$ cat config.mk
export PLATFORM = ihp-sg13g2
export DESIGN_NAME = fetch_pc_ctrl
export DESIGN_NICKNAME = d
export VERILOG_FILES = /design/src/rtl/fetch_pc_ctrl.sv
export SDC_FILE = /design/constraint.sdc
export NUM_CORES = 1
export LEC_CHECK = 0
export BUFFER_PORTS_ARGS = -buffer_cell sg13g2_buf_4
export CAP_MARGIN = 20
export CORE_MARGIN = 20
export CORE_UTILIZATION = 45
export CTS_CLUSTER_SIZE = 6
export DETAILED_ROUTE_END_ITERATION = 10
export PLACE_DENSITY = 0.7
export RECOVER_POWER = 50
export SLEW_MARGIN = 20
export SYNTH_ARGS = -nofsm -noshare
export SYNTH_HDL_FRONTEND = slang
export SYNTH_SLANG_ARGS = --single-unit
$ cat constraint.sdc
create_clock -name clk -period 5.2 [get_ports clk]
set_input_delay 0.78 -clock clk [delete_from_list [all_inputs] [get_ports clk]]
set_output_delay 0.78 -clock clk [all_outputs]
set_load 0.02 [all_outputs]
$ cat src/rtl/fetch_pc_ctrl.sv
// fetch_pc_ctrl: IF-stage PC generator and fetch-redirect controller (RV32I, no RVC).
// Drives instruction-memory requests, applies decode-stage redirects, inserts a
// bubble for every wrong-path word and traps on misaligned branch targets.
module fetch_pc_ctrl #(
  parameter int                    DATA_WIDTH = 32,
  parameter logic [DATA_WIDTH-1:0] RESET_PC   = '0
) (
  input  logic                  clk,
  input  logic                  clk_en,
  input  logic                  rst,
  input  logic                  branch_taken,
  input  logic [DATA_WIDTH-1:0] jump_address,
  input  logic                  id_stall,
  input  logic                  imem_ready,
  output logic                  imem_req,
  output logic [DATA_WIDTH-1:0] imem_addr,
  output logic [DATA_WIDTH-1:0] pc_if,
  output logic [DATA_WIDTH-1:0] pc_id,
  output logic                  flush_id,
  output logic                  misaligned,
  output logic [DATA_WIDTH-1:0] mis_addr
);

  localparam logic [DATA_WIDTH-1:0] PC_STEP = DATA_WIDTH'(4);

  typedef enum logic [1:0] {
    S_BOOT,
    S_FETCH,
    S_REDIR_PEND,
    S_TRAP
  } state_t;

  state_t                r_state;
  logic [DATA_WIDTH-1:0] r_pc_if;
  logic [DATA_WIDTH-1:0] r_pc_id;
  logic [DATA_WIDTH-1:0] r_pend_addr;
  logic [DATA_WIDTH-1:0] r_mis_addr;
  logic                  r_flush_id;
  logic                  r_misaligned;

  state_t                w_state_nxt;
  logic [DATA_WIDTH-1:0] w_pc_if_nxt;
  logic [DATA_WIDTH-1:0] w_pc_id_nxt;
  logic [DATA_WIDTH-1:0] w_pend_addr_nxt;
  logic [DATA_WIDTH-1:0] w_mis_addr_nxt;
  logic                  w_flush_id_nxt;
  logic                  w_misaligned_nxt;
  logic                  w_br_valid;
  logic                  w_aligned;

  // A branch is only trusted when decode holds a real, non-stalled instruction.
  assign w_br_valid = branch_taken & ~id_stall & ~r_flush_id;
  assign w_aligned  = (jump_address[1:0] == 2'b00);

  // State register and all datapath registers; clk_en freezes everything.
  always_ff @(posedge clk or posedge rst) begin
    if (rst) begin
      r_state      <= S_BOOT;
      r_pc_if      <= RESET_PC;
      r_pc_id      <= RESET_PC;
      r_pend_addr  <= '0;
      r_mis_addr   <= '0;
      r_flush_id   <= 1'b1;
      r_misaligned <= 1'b0;
    end else if (clk_en) begin
      r_state      <= w_state_nxt;
      r_pc_if      <= w_pc_if_nxt;
      r_pc_id      <= w_pc_id_nxt;
      r_pend_addr  <= w_pend_addr_nxt;
      r_mis_addr   <= w_mis_addr_nxt;
      r_flush_id   <= w_flush_id_nxt;
      r_misaligned <= w_misaligned_nxt;
    end
  end

  // Next-state and next-register values; everything holds unless a case says otherwise.
  always_comb begin
    w_state_nxt      = r_state;
    w_pc_if_nxt      = r_pc_if;
    w_pc_id_nxt      = r_pc_id;
    w_pend_addr_nxt  = r_pend_addr;
    w_mis_addr_nxt   = r_mis_addr;
    w_flush_id_nxt   = r_flush_id;
    w_misaligned_nxt = 1'b0;
    unique case (r_state)
      S_BOOT: begin
        w_state_nxt = S_FETCH;
      end
      S_FETCH: begin
        if (w_br_valid) begin
          // The word fetched alongside the branch is wrong-path: always bubble.
          w_flush_id_nxt = 1'b1;
          if (!w_aligned) begin
            w_misaligned_nxt = 1'b1;
            w_mis_addr_nxt   = jump_address;
            w_state_nxt      = S_TRAP;
          end else if (imem_ready) begin
            w_pc_if_nxt = jump_address;
          end else begin
            // Memory is mid-request: keep the address stable and redirect later.
            w_pend_addr_nxt = jump_address;
            w_state_nxt     = S_REDIR_PEND;
          end
        end else if (!id_stall) begin
          if (imem_ready) begin
            w_pc_id_nxt    = r_pc_if;
            w_pc_if_nxt    = r_pc_if + PC_STEP;
            w_flush_id_nxt = 1'b0;
          end else begin
            w_flush_id_nxt = 1'b1;
          end
        end
      end
      S_REDIR_PEND: begin
        // Stall does not block the redirect; the returned word is discarded.
        w_flush_id_nxt = 1'b1;
        if (imem_ready) begin
          w_pc_if_nxt = r_pend_addr;
          w_state_nxt = S_FETCH;
        end
      end
      S_TRAP: begin
        w_flush_id_nxt = 1'b1;
      end
      default: begin
        w_state_nxt = S_BOOT;
      end
    endcase
  end

  assign imem_req   = (r_state == S_FETCH) || (r_state == S_REDIR_PEND);
  assign imem_addr  = r_pc_if;
  assign pc_if      = r_pc_if;
  assign pc_id      = r_pc_id;
  assign flush_id   = r_flush_id;
  assign misaligned = r_misaligned;
  assign mis_addr   = r_mis_addr;

endmodule

# == Word level (Yosys, flattened, before mapping) ==
# Index checks and enable logic that the tools add are counted.
# word_totals
ff_bits,132
input_bits,38
output_inout_bits,131
word_cells,56
# op_classes
addsub,1
n_eq_ne,9
mux,19
bitwise,7
reduce_logical,13
# op_table
cell,count
$mux 32,6
$pmux 32 s2,1
$add 32x3->32 const B,1
$reduce_and 5->1,3
$ne 3x3->1 const B,3
$mux 2,4
$mux 1,6
$ne 2x2->1 const B,3
$pmux 2 s3,1
$reduce_and 6->1,1
$not 1->1,5
$eq 2x2->1 const B,2
$logic_not 2->1,2
$reduce_and 4->1,1
$reduce_bool 2->1,2
$reduce_and 3->1,1
$reduce_bool 3->1,1
$and 1x1->1,2
$eq 2x1->1 const B,1
$pmux 1 s2,1
$reduce_or 2->1,1
$logic_or 1x1->1,1

# == Logic depth before layout (Yosys ltp) ==
# Gate-level depths: netlist of the first run.
# logic_depth
depth_word,5
mapped_depth,8
mapped_depth_nobuf,5

# == Least setup slack after synthesis of the first run ==
# No wires, ideal clock.
# synth_path
path_type,input port to flip-flop
startpoint,in id_stall
endpoint,reg r_pend_addr[22]
setup_ns,0.122
t_arrival_ns,1.647
required_time_ns,5.078
slack_ns,3.431
cell_stages,7
path_buffers,3
path_cell_list,nand3b_1 > buf_1 > or3_1 > nor4_1 > buf_2 > buf_4 > mux2_1
# synth_via
elab_chain_len,4
# synth_rtl
item,line,text
from (decl),13,"input logic id_stall,"
$not 1->1 (no source line),--,
$and 1x1->1 (2 in a row),52,assign w_br_valid = branch_taken & ~id_stall & ~r_flush_id;
$reduce_and 5->1 (no source line),--,
to (signal assigned),69,r_pend_addr <= w_pend_addr_nxt;
to (decl),36,logic [DATA_WIDTH-1:0] r_pend_addr;
# No other way between the ends.
# A chain may end at the register's enable or synchronous reset.

# == Worst setup path in the final report of the first run ==
# layout_path
startpoint,in id_stall
endpoint,reg r_pc_if[14] (netlist: imem_addr[14])
# layout_via
elab_chain_len,5
elab_cells_between_ends,8
classes_between,2 x eq/ne; 2 x mux; 3 x bitwise; 1 x reduce/logical
# layout_rtl
item,line,text
$not 1->1 (no source line),--,
$and 1x1->1 (2 in a row),52,
$ne 3x3->1 (no source line) or $mux 32 (tied branches),--,
$reduce_and 6->1 (no source line) or $pmux 32 s2 (tied branches),--,
to (signal assigned),67,r_pc_if <= w_pc_if_nxt;
to (decl),34,logic [DATA_WIDTH-1:0] r_pc_if;
# Parallel ways exist; a longest one is shown, timed or not.

==> impl_metrics.tcl, run 1 <==
set metrics [dict create \
    hold_class "reg -> reg" \
    p_per_area_nw_per_um2 186.7 \
    period_needed_ns 2.112 \
    p_leak_nw 743.4 \
    ios 169 \
    cts_buffers 49 \
    timing.rr.end "imem_addr[14]" \
    slew_headroom_pct 82.27 \
    r2r_start "r_state[1]" \
    io_buffers 168 \
    maxSlewViolCount 0 \
    cts_hold_buf 0 \
    dr_wl_metal4_um 710 \
    synth_area_um2 11670 \
    reg2reg_depth 9 \
    finalSetupViolations 0 \
    initial_core_util_pct 46.84 \
    placed_cells 767 \
    crit_end "imem_addr[14]" \
    synthDistinctLibCells 29 \
    slowest_delay_ns 0.28 \
    syn_area_per_cell_um2 19.07 \
    crit_buf_inv 6 \
    dp_hpwl_mm 20.65 \
    critPathArrivalTime_ns 2.35 \
    multi_input_area_um2 4307 \
    maxCapViolations 0 \
    synth_seq_cells 132 \
    wl_per_cell_um 32.11 \
    vias 5192 \
    cts_root_buffer "buf_8" \
    yosysWarnings 1 \
    final_cells 820 \
    clk_pin_slew_ns 0.02 \
    critPathLaunch "id_stall" \
    worstPathRequired_ns 5.44 \
    final_nets 856 \
    fin_ws_ns 3.088 \
    synth_cells 612 \
    timing.setup.tns_ns 0 \
    clockBufferDepth 3 \
    crit_chain "buf_1 -> inv_1 -> o21ai_1 -> a21o_1 -> buf_1 -> buf_1 -> buf_1 -> buf_1 -> a21oi_1 -> a22oi_1" \
    drc 0 \
    final_util_pct 59.12 \
    final_hold_viol_count 0 \
    postCtsSetupBuffers 0 \
    cpMostUsedCell "buf_1" \
    antenna_found_initial 0 \
    ys_seq_area_share_pct 55.40 \
    grt_pass1_wl_mm 39.75 \
    die_x_um 201.1 \
    cts-htree-levels 5 \
    irDropWorstVdd_uv 4084 \
    core_area_um2 24920 \
    routed_wl_mm 26.33 \
    grt_pass1_vias 5467 \
    die_area_um2 40430 \
    slowest_stage "o21ai_1" \
    synthesis.nets 650 \
    grt_usage_pct 8.751 \
    cp-start-kind "input pin" \
    wl_metal2_mm 13.17 \
    route.metal3.wl_mm 12.43 \
    grt_max_degree 17 \
    pre_cts_slack_ns 2.751 \
    mostFrequentLayoutCells "buf_1 (162), dfrbpq_1 (132), mux2_1 (76), buf_4 (74), o21ai_1 (62)" \
    final_layout_size_suffix_gt1_share_pct 15.49 \
    timing.final.crit_share_pct 40.61 \
    fmax_mhz 473.5 \
    rsz0062_at_grt "no" \
    end_kind "register" \
    design_area_um2 14730 \
    outcome "finished, violations left" \
    regArea_um2 6467 \
    post_cts_resized 0 \
    first_iter_violations 203 \
    tap_cells 0 \
    vias_per_cell 6.332 \
    drt.antenna.violating_nets 0 \
    critPathKind "in -> reg" \
    globalplace.congestion 0.5502 \
    fp.dieH_um 201.1 \
    clkSinkCount 132 \
    skew_ns 0.006138 \
    std_cell_rows 41 \
    cp_top_family "buffers and inverters" \
    insertion_delay_ns 0.37 \
    drt_first_pass_iters 4 \
    path_depth 10 \
    r2r_setup_slack_ns 3.29 \
    area_growth_pct 26.20 \
    drv_fanout 1 \
    violations "max-fanout violations" \
    fillers 1292 \
    place_area_um2 13880 \
    diodes 0 \
    tritoncts "done" \
    cp_max_fo 8 \
    synthFlopType "dfrbpq_1" \
    grt-ovfl-total 0 \
    worst_pin_slew_ns 0.4446 \
    layout_commonest_cell "buf_1" \
]
## area by class of cell
cell class | count | share of cell area [%]
Clock buffer | 49 | 10.21
Clock inverter | 4 | 0.1478
Inverter | 31 | 1.145
Multi-Input combinational cell | 367 | 29.24
Sequential cell | 132 | 43.89
Timing Repair Buffer | 237 | 15.37
## worst min path at each step
| stage | start | endpoint | slack, ns | cells past startpoint |
|---|---|---|---|---|
| floorplan | r_pend_addr[1] | r_pend_addr[1] | 0.26 | 2 |
| global placement | r_pend_addr[0] | r_pend_addr[0] | 0.27 | 1 |
| detailed placement | r_pend_addr[1] | r_pend_addr[1] | 0.27 | 2 |
| CTS | r_pend_addr[1] | r_pend_addr[1] | 0.28 | 2 |
| global route | r_pend_addr[1] | r_pend_addr[1] | 0.29 | 2 |
| finish | r_pend_addr[1] | r_pend_addr[1] | 0.28 | 2 |
## report_power, final
part | internal [mW] | switching [mW]
clock | 0.913 | 0.373
combinational | 0.0360 | 0.0546
sequential | 1.37 | 0.00926
## synth_stat cells, types with 2 or more instances
| cell | instances | area, um2 |
|---|---|---|
| nor4_1 | 8 | 87.09 |
| xnor2_1 | 13 | 188.7 |
| inv_1 | 31 | 168.7 |
| and2_1 | 8 | 72.58 |
| nand3_1 | 17 | 154.2 |
| dfrbpq_1 | 132 | 6467 |
| nor2_1 | 13 | 94.35 |
| xor2_1 | 9 | 130.6 |
| nor3_1 | 17 | 154.2 |
| a221oi_1 | 15 | 217.7 |
| nand3b_1 | 3 | 38.10 |
| nand4_1 | 14 | 152.4 |
| and4_1 | 3 | 43.55 |
| o21ai_1 | 62 | 562.5 |
| nor4_2 | 3 | 65.32 |
| nand2b_1 | 2 | 18.14 |
| buf_8 | 4 | 94.35 |
| buf_2 | 19 | 172.4 |
| a21oi_1 | 26 | 235.9 |
| nand2_1 | 45 | 326.6 |
| a21o_1 | 12 | 152.4 |
| buf_1 | 54 | 391.9 |
| a22oi_1 | 12 | 130.2 |
| nor2b_1 | 4 | 36.29 |
| buf_4 | 5 | 72.58 |
| and3_1 | 3 | 38.10 |
| mux2_1 | 76 | 1379 |
## cell families (layout without fill, tap and decap cells)
| group | count (synthesis) | count (layout) | share of synthesized area, % |
|---|---|---|---|
| muxes | 76 | 76 | 11.81 |
| AOI/OAI and AO/OA | 127 | 127 | 11.12 |
| DFF | 132 | 132 | 55.40 |
| xor gates and xnor gates | 22 | 22 | 2.736 |
| and+or+nand+nor | 142 | 142 | 11.22 |
| buffers and inverters | 113 | 321 | 7.709 |
## per-stage QoR
step	total power [mW]	hold slack, ns
after floorplan	1.440	0.2562
after CTS	2.772	0.2811
final	2.751	0.2778
after global placement	1.482	0.2663
after global routing	2.822	0.2923
after detailed placement	1.483	0.2732
## sequential cells by signal, summed over array words and instances (netlist names)
| signal | count |
|---|---|
| flush_id | 1 |
| imem_addr | 32 |
| mis_addr | 32 |
| misaligned | 1 |
| pc_id | 32 |
| r_pend_addr | 32 |
| r_state | 2 |
## metal layers
layer,up-vias,part of all wire [%],GRT usage (%)
Metal1,2645,-,-
Metal2,2440,50,20.85
Metal3,101,47,14.63
Metal4,6,2.7,0.1769
Metal5,-,0.095,0
## worst register-to-register path, stage by stage (launching register included)
cell and delay, ns:
dfrbpq_1 0.22, nand2b_1 0.16, o21ai_1 0.29, a21o_1 0.24, buf_1 0.19, buf_1 0.18, buf_1 0.17, buf_1 0.19
a21oi_1 0.06, a22oi_1 0.08
(Power assumes the default switching activity.)
==> inputs of run 2 (changes only) <==
Settings changed: ABC_AREA set to 1, PLACE_DENSITY 0.7 to 0.73.
Clock period 5.2 ns to 1.7 ns, I/O delays scaled along.
==> impl_metrics.tcl, run 2 <==
set metrics [dict create \
    critPathArrivalTime_ns 2.46 \
    grt_usage_pct 8.938 \
    timing.hold.ws_ns 0.05890 \
    synth_top_area_share_pct 57.03 \
    reg2reg_depth 18 \
    worstPathRequired_ns 1.94 \
    p_per_area_nw_per_um2 892.0 \
    timing.setup.tns_ns -3.905 \
    initial_core_util_pct 46.19 \
    area_growth_pct 36.22 \
    p_sw_share_pct 27.82 \
    syn_area_per_cell_um2 15.77 \
    synthDistinctLibCells 24 \
    pre_cts_slack_ns -0.4341 \
    routed_wl_mm 26.06 \
    rsz0062_at_grt "yes" \
    grt_pass1_vias 5945 \
    worst_pin_slew_ns 0.2443 \
    pwr-share-comb_pct 28.0 \
    final_layout_size_suffix_gt1_share_pct 18.69 \
    synth_top_area_cell "dfrbpq_1" \
    cts_buffers 49 \
    cts-htree-levels 5 \
    critPathKind "reg -> reg" \
    fmax_mhz 451.2 \
    clkSinkCount 132 \
    drv_fanout 1 \
    grt-ovfl-total 0 \
    core_area_um2 24550 \
    yosysWarnings 1 \
    hold_class "in -> reg" \
    yosys-top-cells-count "o21ai_1 (138), dfrbpq_1 (132), nand2_1 (129)" \
    crit_end "imem_addr[31]" \
    finalSetupViolations 12 \
    wl_per_cell_um 25.78 \
    final_util_pct 62.93 \
    first_iter_violations 293 \
    fp.dieH_um 198.7 \
    die_x_um 198.7 \
    synth.area.top_cells "dfrbpq_1 (57%), o21ai_1 (11%), nand2_1 (8.3%)" \
    std_cell_rows 41 \
    fin_ws_ns -0.5164 \
    intPower_mw 9.945 \
    p_leak_nw 683.7 \
    tritoncts "done" \
    timing.rr.end "imem_addr[31]" \
    clockBufferDepth 3 \
    skew_ns 0.007921 \
    cp_max_fo 4 \
    globalplace.congestion 0.5381 \
    drt.antenna.violating_nets 0 \
    design_area_um2 15450 \
    final_hold_viol_count 0 \
    synth_cells 719 \
    synthesis.nets 757 \
    place_area_um2 14170 \
    final_nets 1047 \
    irDropWorstVdd_uv 12200 \
    p_sw_mw 3.834 \
    diodes 0 \
    synthFlopType "dfrbpq_1" \
    tap_cells 0 \
    synth_seq_cells 132 \
    cts_root_buffer "buf_8" \
    maxSlewViolCount 0 \
    antenna_found_initial 0 \
    period_needed_ns 2.216 \
    ios 169 \
    final_cells 1011 \
    drt_first_pass_iters 4 \
    die_area_um2 39500 \
    violations "max-fanout violations, negative setup slack" \
    placed_cells 944 \
    vias_per_cell 5.609 \
    mostFrequentLayoutCells "buf_1 (189), o21ai_1 (138), dfrbpq_1 (130), nand2_1 (129), buf_4 (111)" \
    clk_pin_slew_ns 0.02 \
    drc 0 \
    synth_area_um2 11340 \
    p_seq_share_pct 43.6 \
    grt_max_degree 17 \
    io_buffers 168 \
    maxCapViolations 0 \
    dp_hpwl_mm 20.59 \
    p_total_mw 13.78 \
    synth.most_common_cell "o21ai_1" \
    ys_seq_area_share_pct 57.03 \
    r2r_setup_slack_ns -0.52 \
    r2r_start "imem_addr[3]" \
    cp-start-kind "register" \
    critPathLaunch "imem_addr[3]" \
    timing.final.crit_share_pct 130.4 \
    slew_headroom_pct 90.26 \
    grt_pass1_wl_mm 39.95 \
    outcome "finished, violations left" \
    end_kind "register" \
    vias 5671 \
    insertion_delay_ns 0.37 \
    layout_commonest_cell "buf_1" \
    cts_hold_buf 0 \
    clockPowerShare_pct 28.3 \
]
run 2: final cells by class:
class / instances / area (um2)
clock buffers: 49 / 1504
clock inverters: 4 / 21.77
fillers: 1265 / 9101
inverters: 84 / 459.0
multi-input cells: 428 / 3819
flip-flops and latches: 132 / 6470
repair buffers: 314 / 3173
run 2: worst min-delay path by stage:
stage,from,endpoint,slack (ns),cells after the start
6_report,clk_en,misaligned,0.06,2
3_5_place_dp,r_pend_addr[1],r_pend_addr[1],0.27,2
2_1_floorplan,r_pend_addr[1],r_pend_addr[1],0.25,2
4_1_cts,clk_en,misaligned,0.04,2
5_1_grt,clk_en,misaligned,0.05,2
3_3_place_gp,r_pend_addr[1],r_pend_addr[1],0.26,2
run 2: what timing repair did:
action	CTS	global route
endpoints found under the setup margin	12	20
pin swaps	2	8
resized for setup	2	11
setup buffers	35	8
run 2: logic make-up (layout without fill, tap and decap cells):
logic type,count (synthesis),count (layout),synth area share (%)
flops,132,132,57.03
xor+xnor,10,10,1.280
compound gates,222,222,18.46
buf+inv,159,451,9.472
simple gates,196,196,13.76
run 2: layer usage:
metal	routed length (um)	track usage (%)	vias up
Metal1	-	-	3040
Metal3	13180	15.99	61
Metal2	12530	20.13	2570
Metal5	0	0	-
Metal4	347	0.03404	0
run 2: power by group through the flow:
| stage | Clock (mW) | Sequential, mW | Combinational, mW |
|---|---|---|---|
| after floorplan | 0 | 6.47 | 1.68 |
| after global placement | 0 | 6.06 | 4.10 |
| after detailed placement | 0 | 6.07 | 4.15 |
| after CTS | 3.92 | 6.04 | 4.20 |
| after global routing | 4.09 | 6.11 | 4.24 |
| final | 3.90 | 6.01 | 3.86 |
run 2: worst max-delay path: stages (launching register included):
cell,delay (ns)
dfrbpq_2,0.18
nand2_2,0.06
nor3_2,0.09
nand4_1,0.17
nor3_2,0.11
nand4_1,0.17
nor3_2,0.12
nand4_1,0.11
buf_2,0.11
nor3_2,0.09
nand4_1,0.15
nor3_2,0.11
nand3_1,0.14
nor3_2,0.16
nand2_1,0.08
nand2_1,0.05
nand3_1,0.07
nand2_1,0.06
a21oi_2,0.06
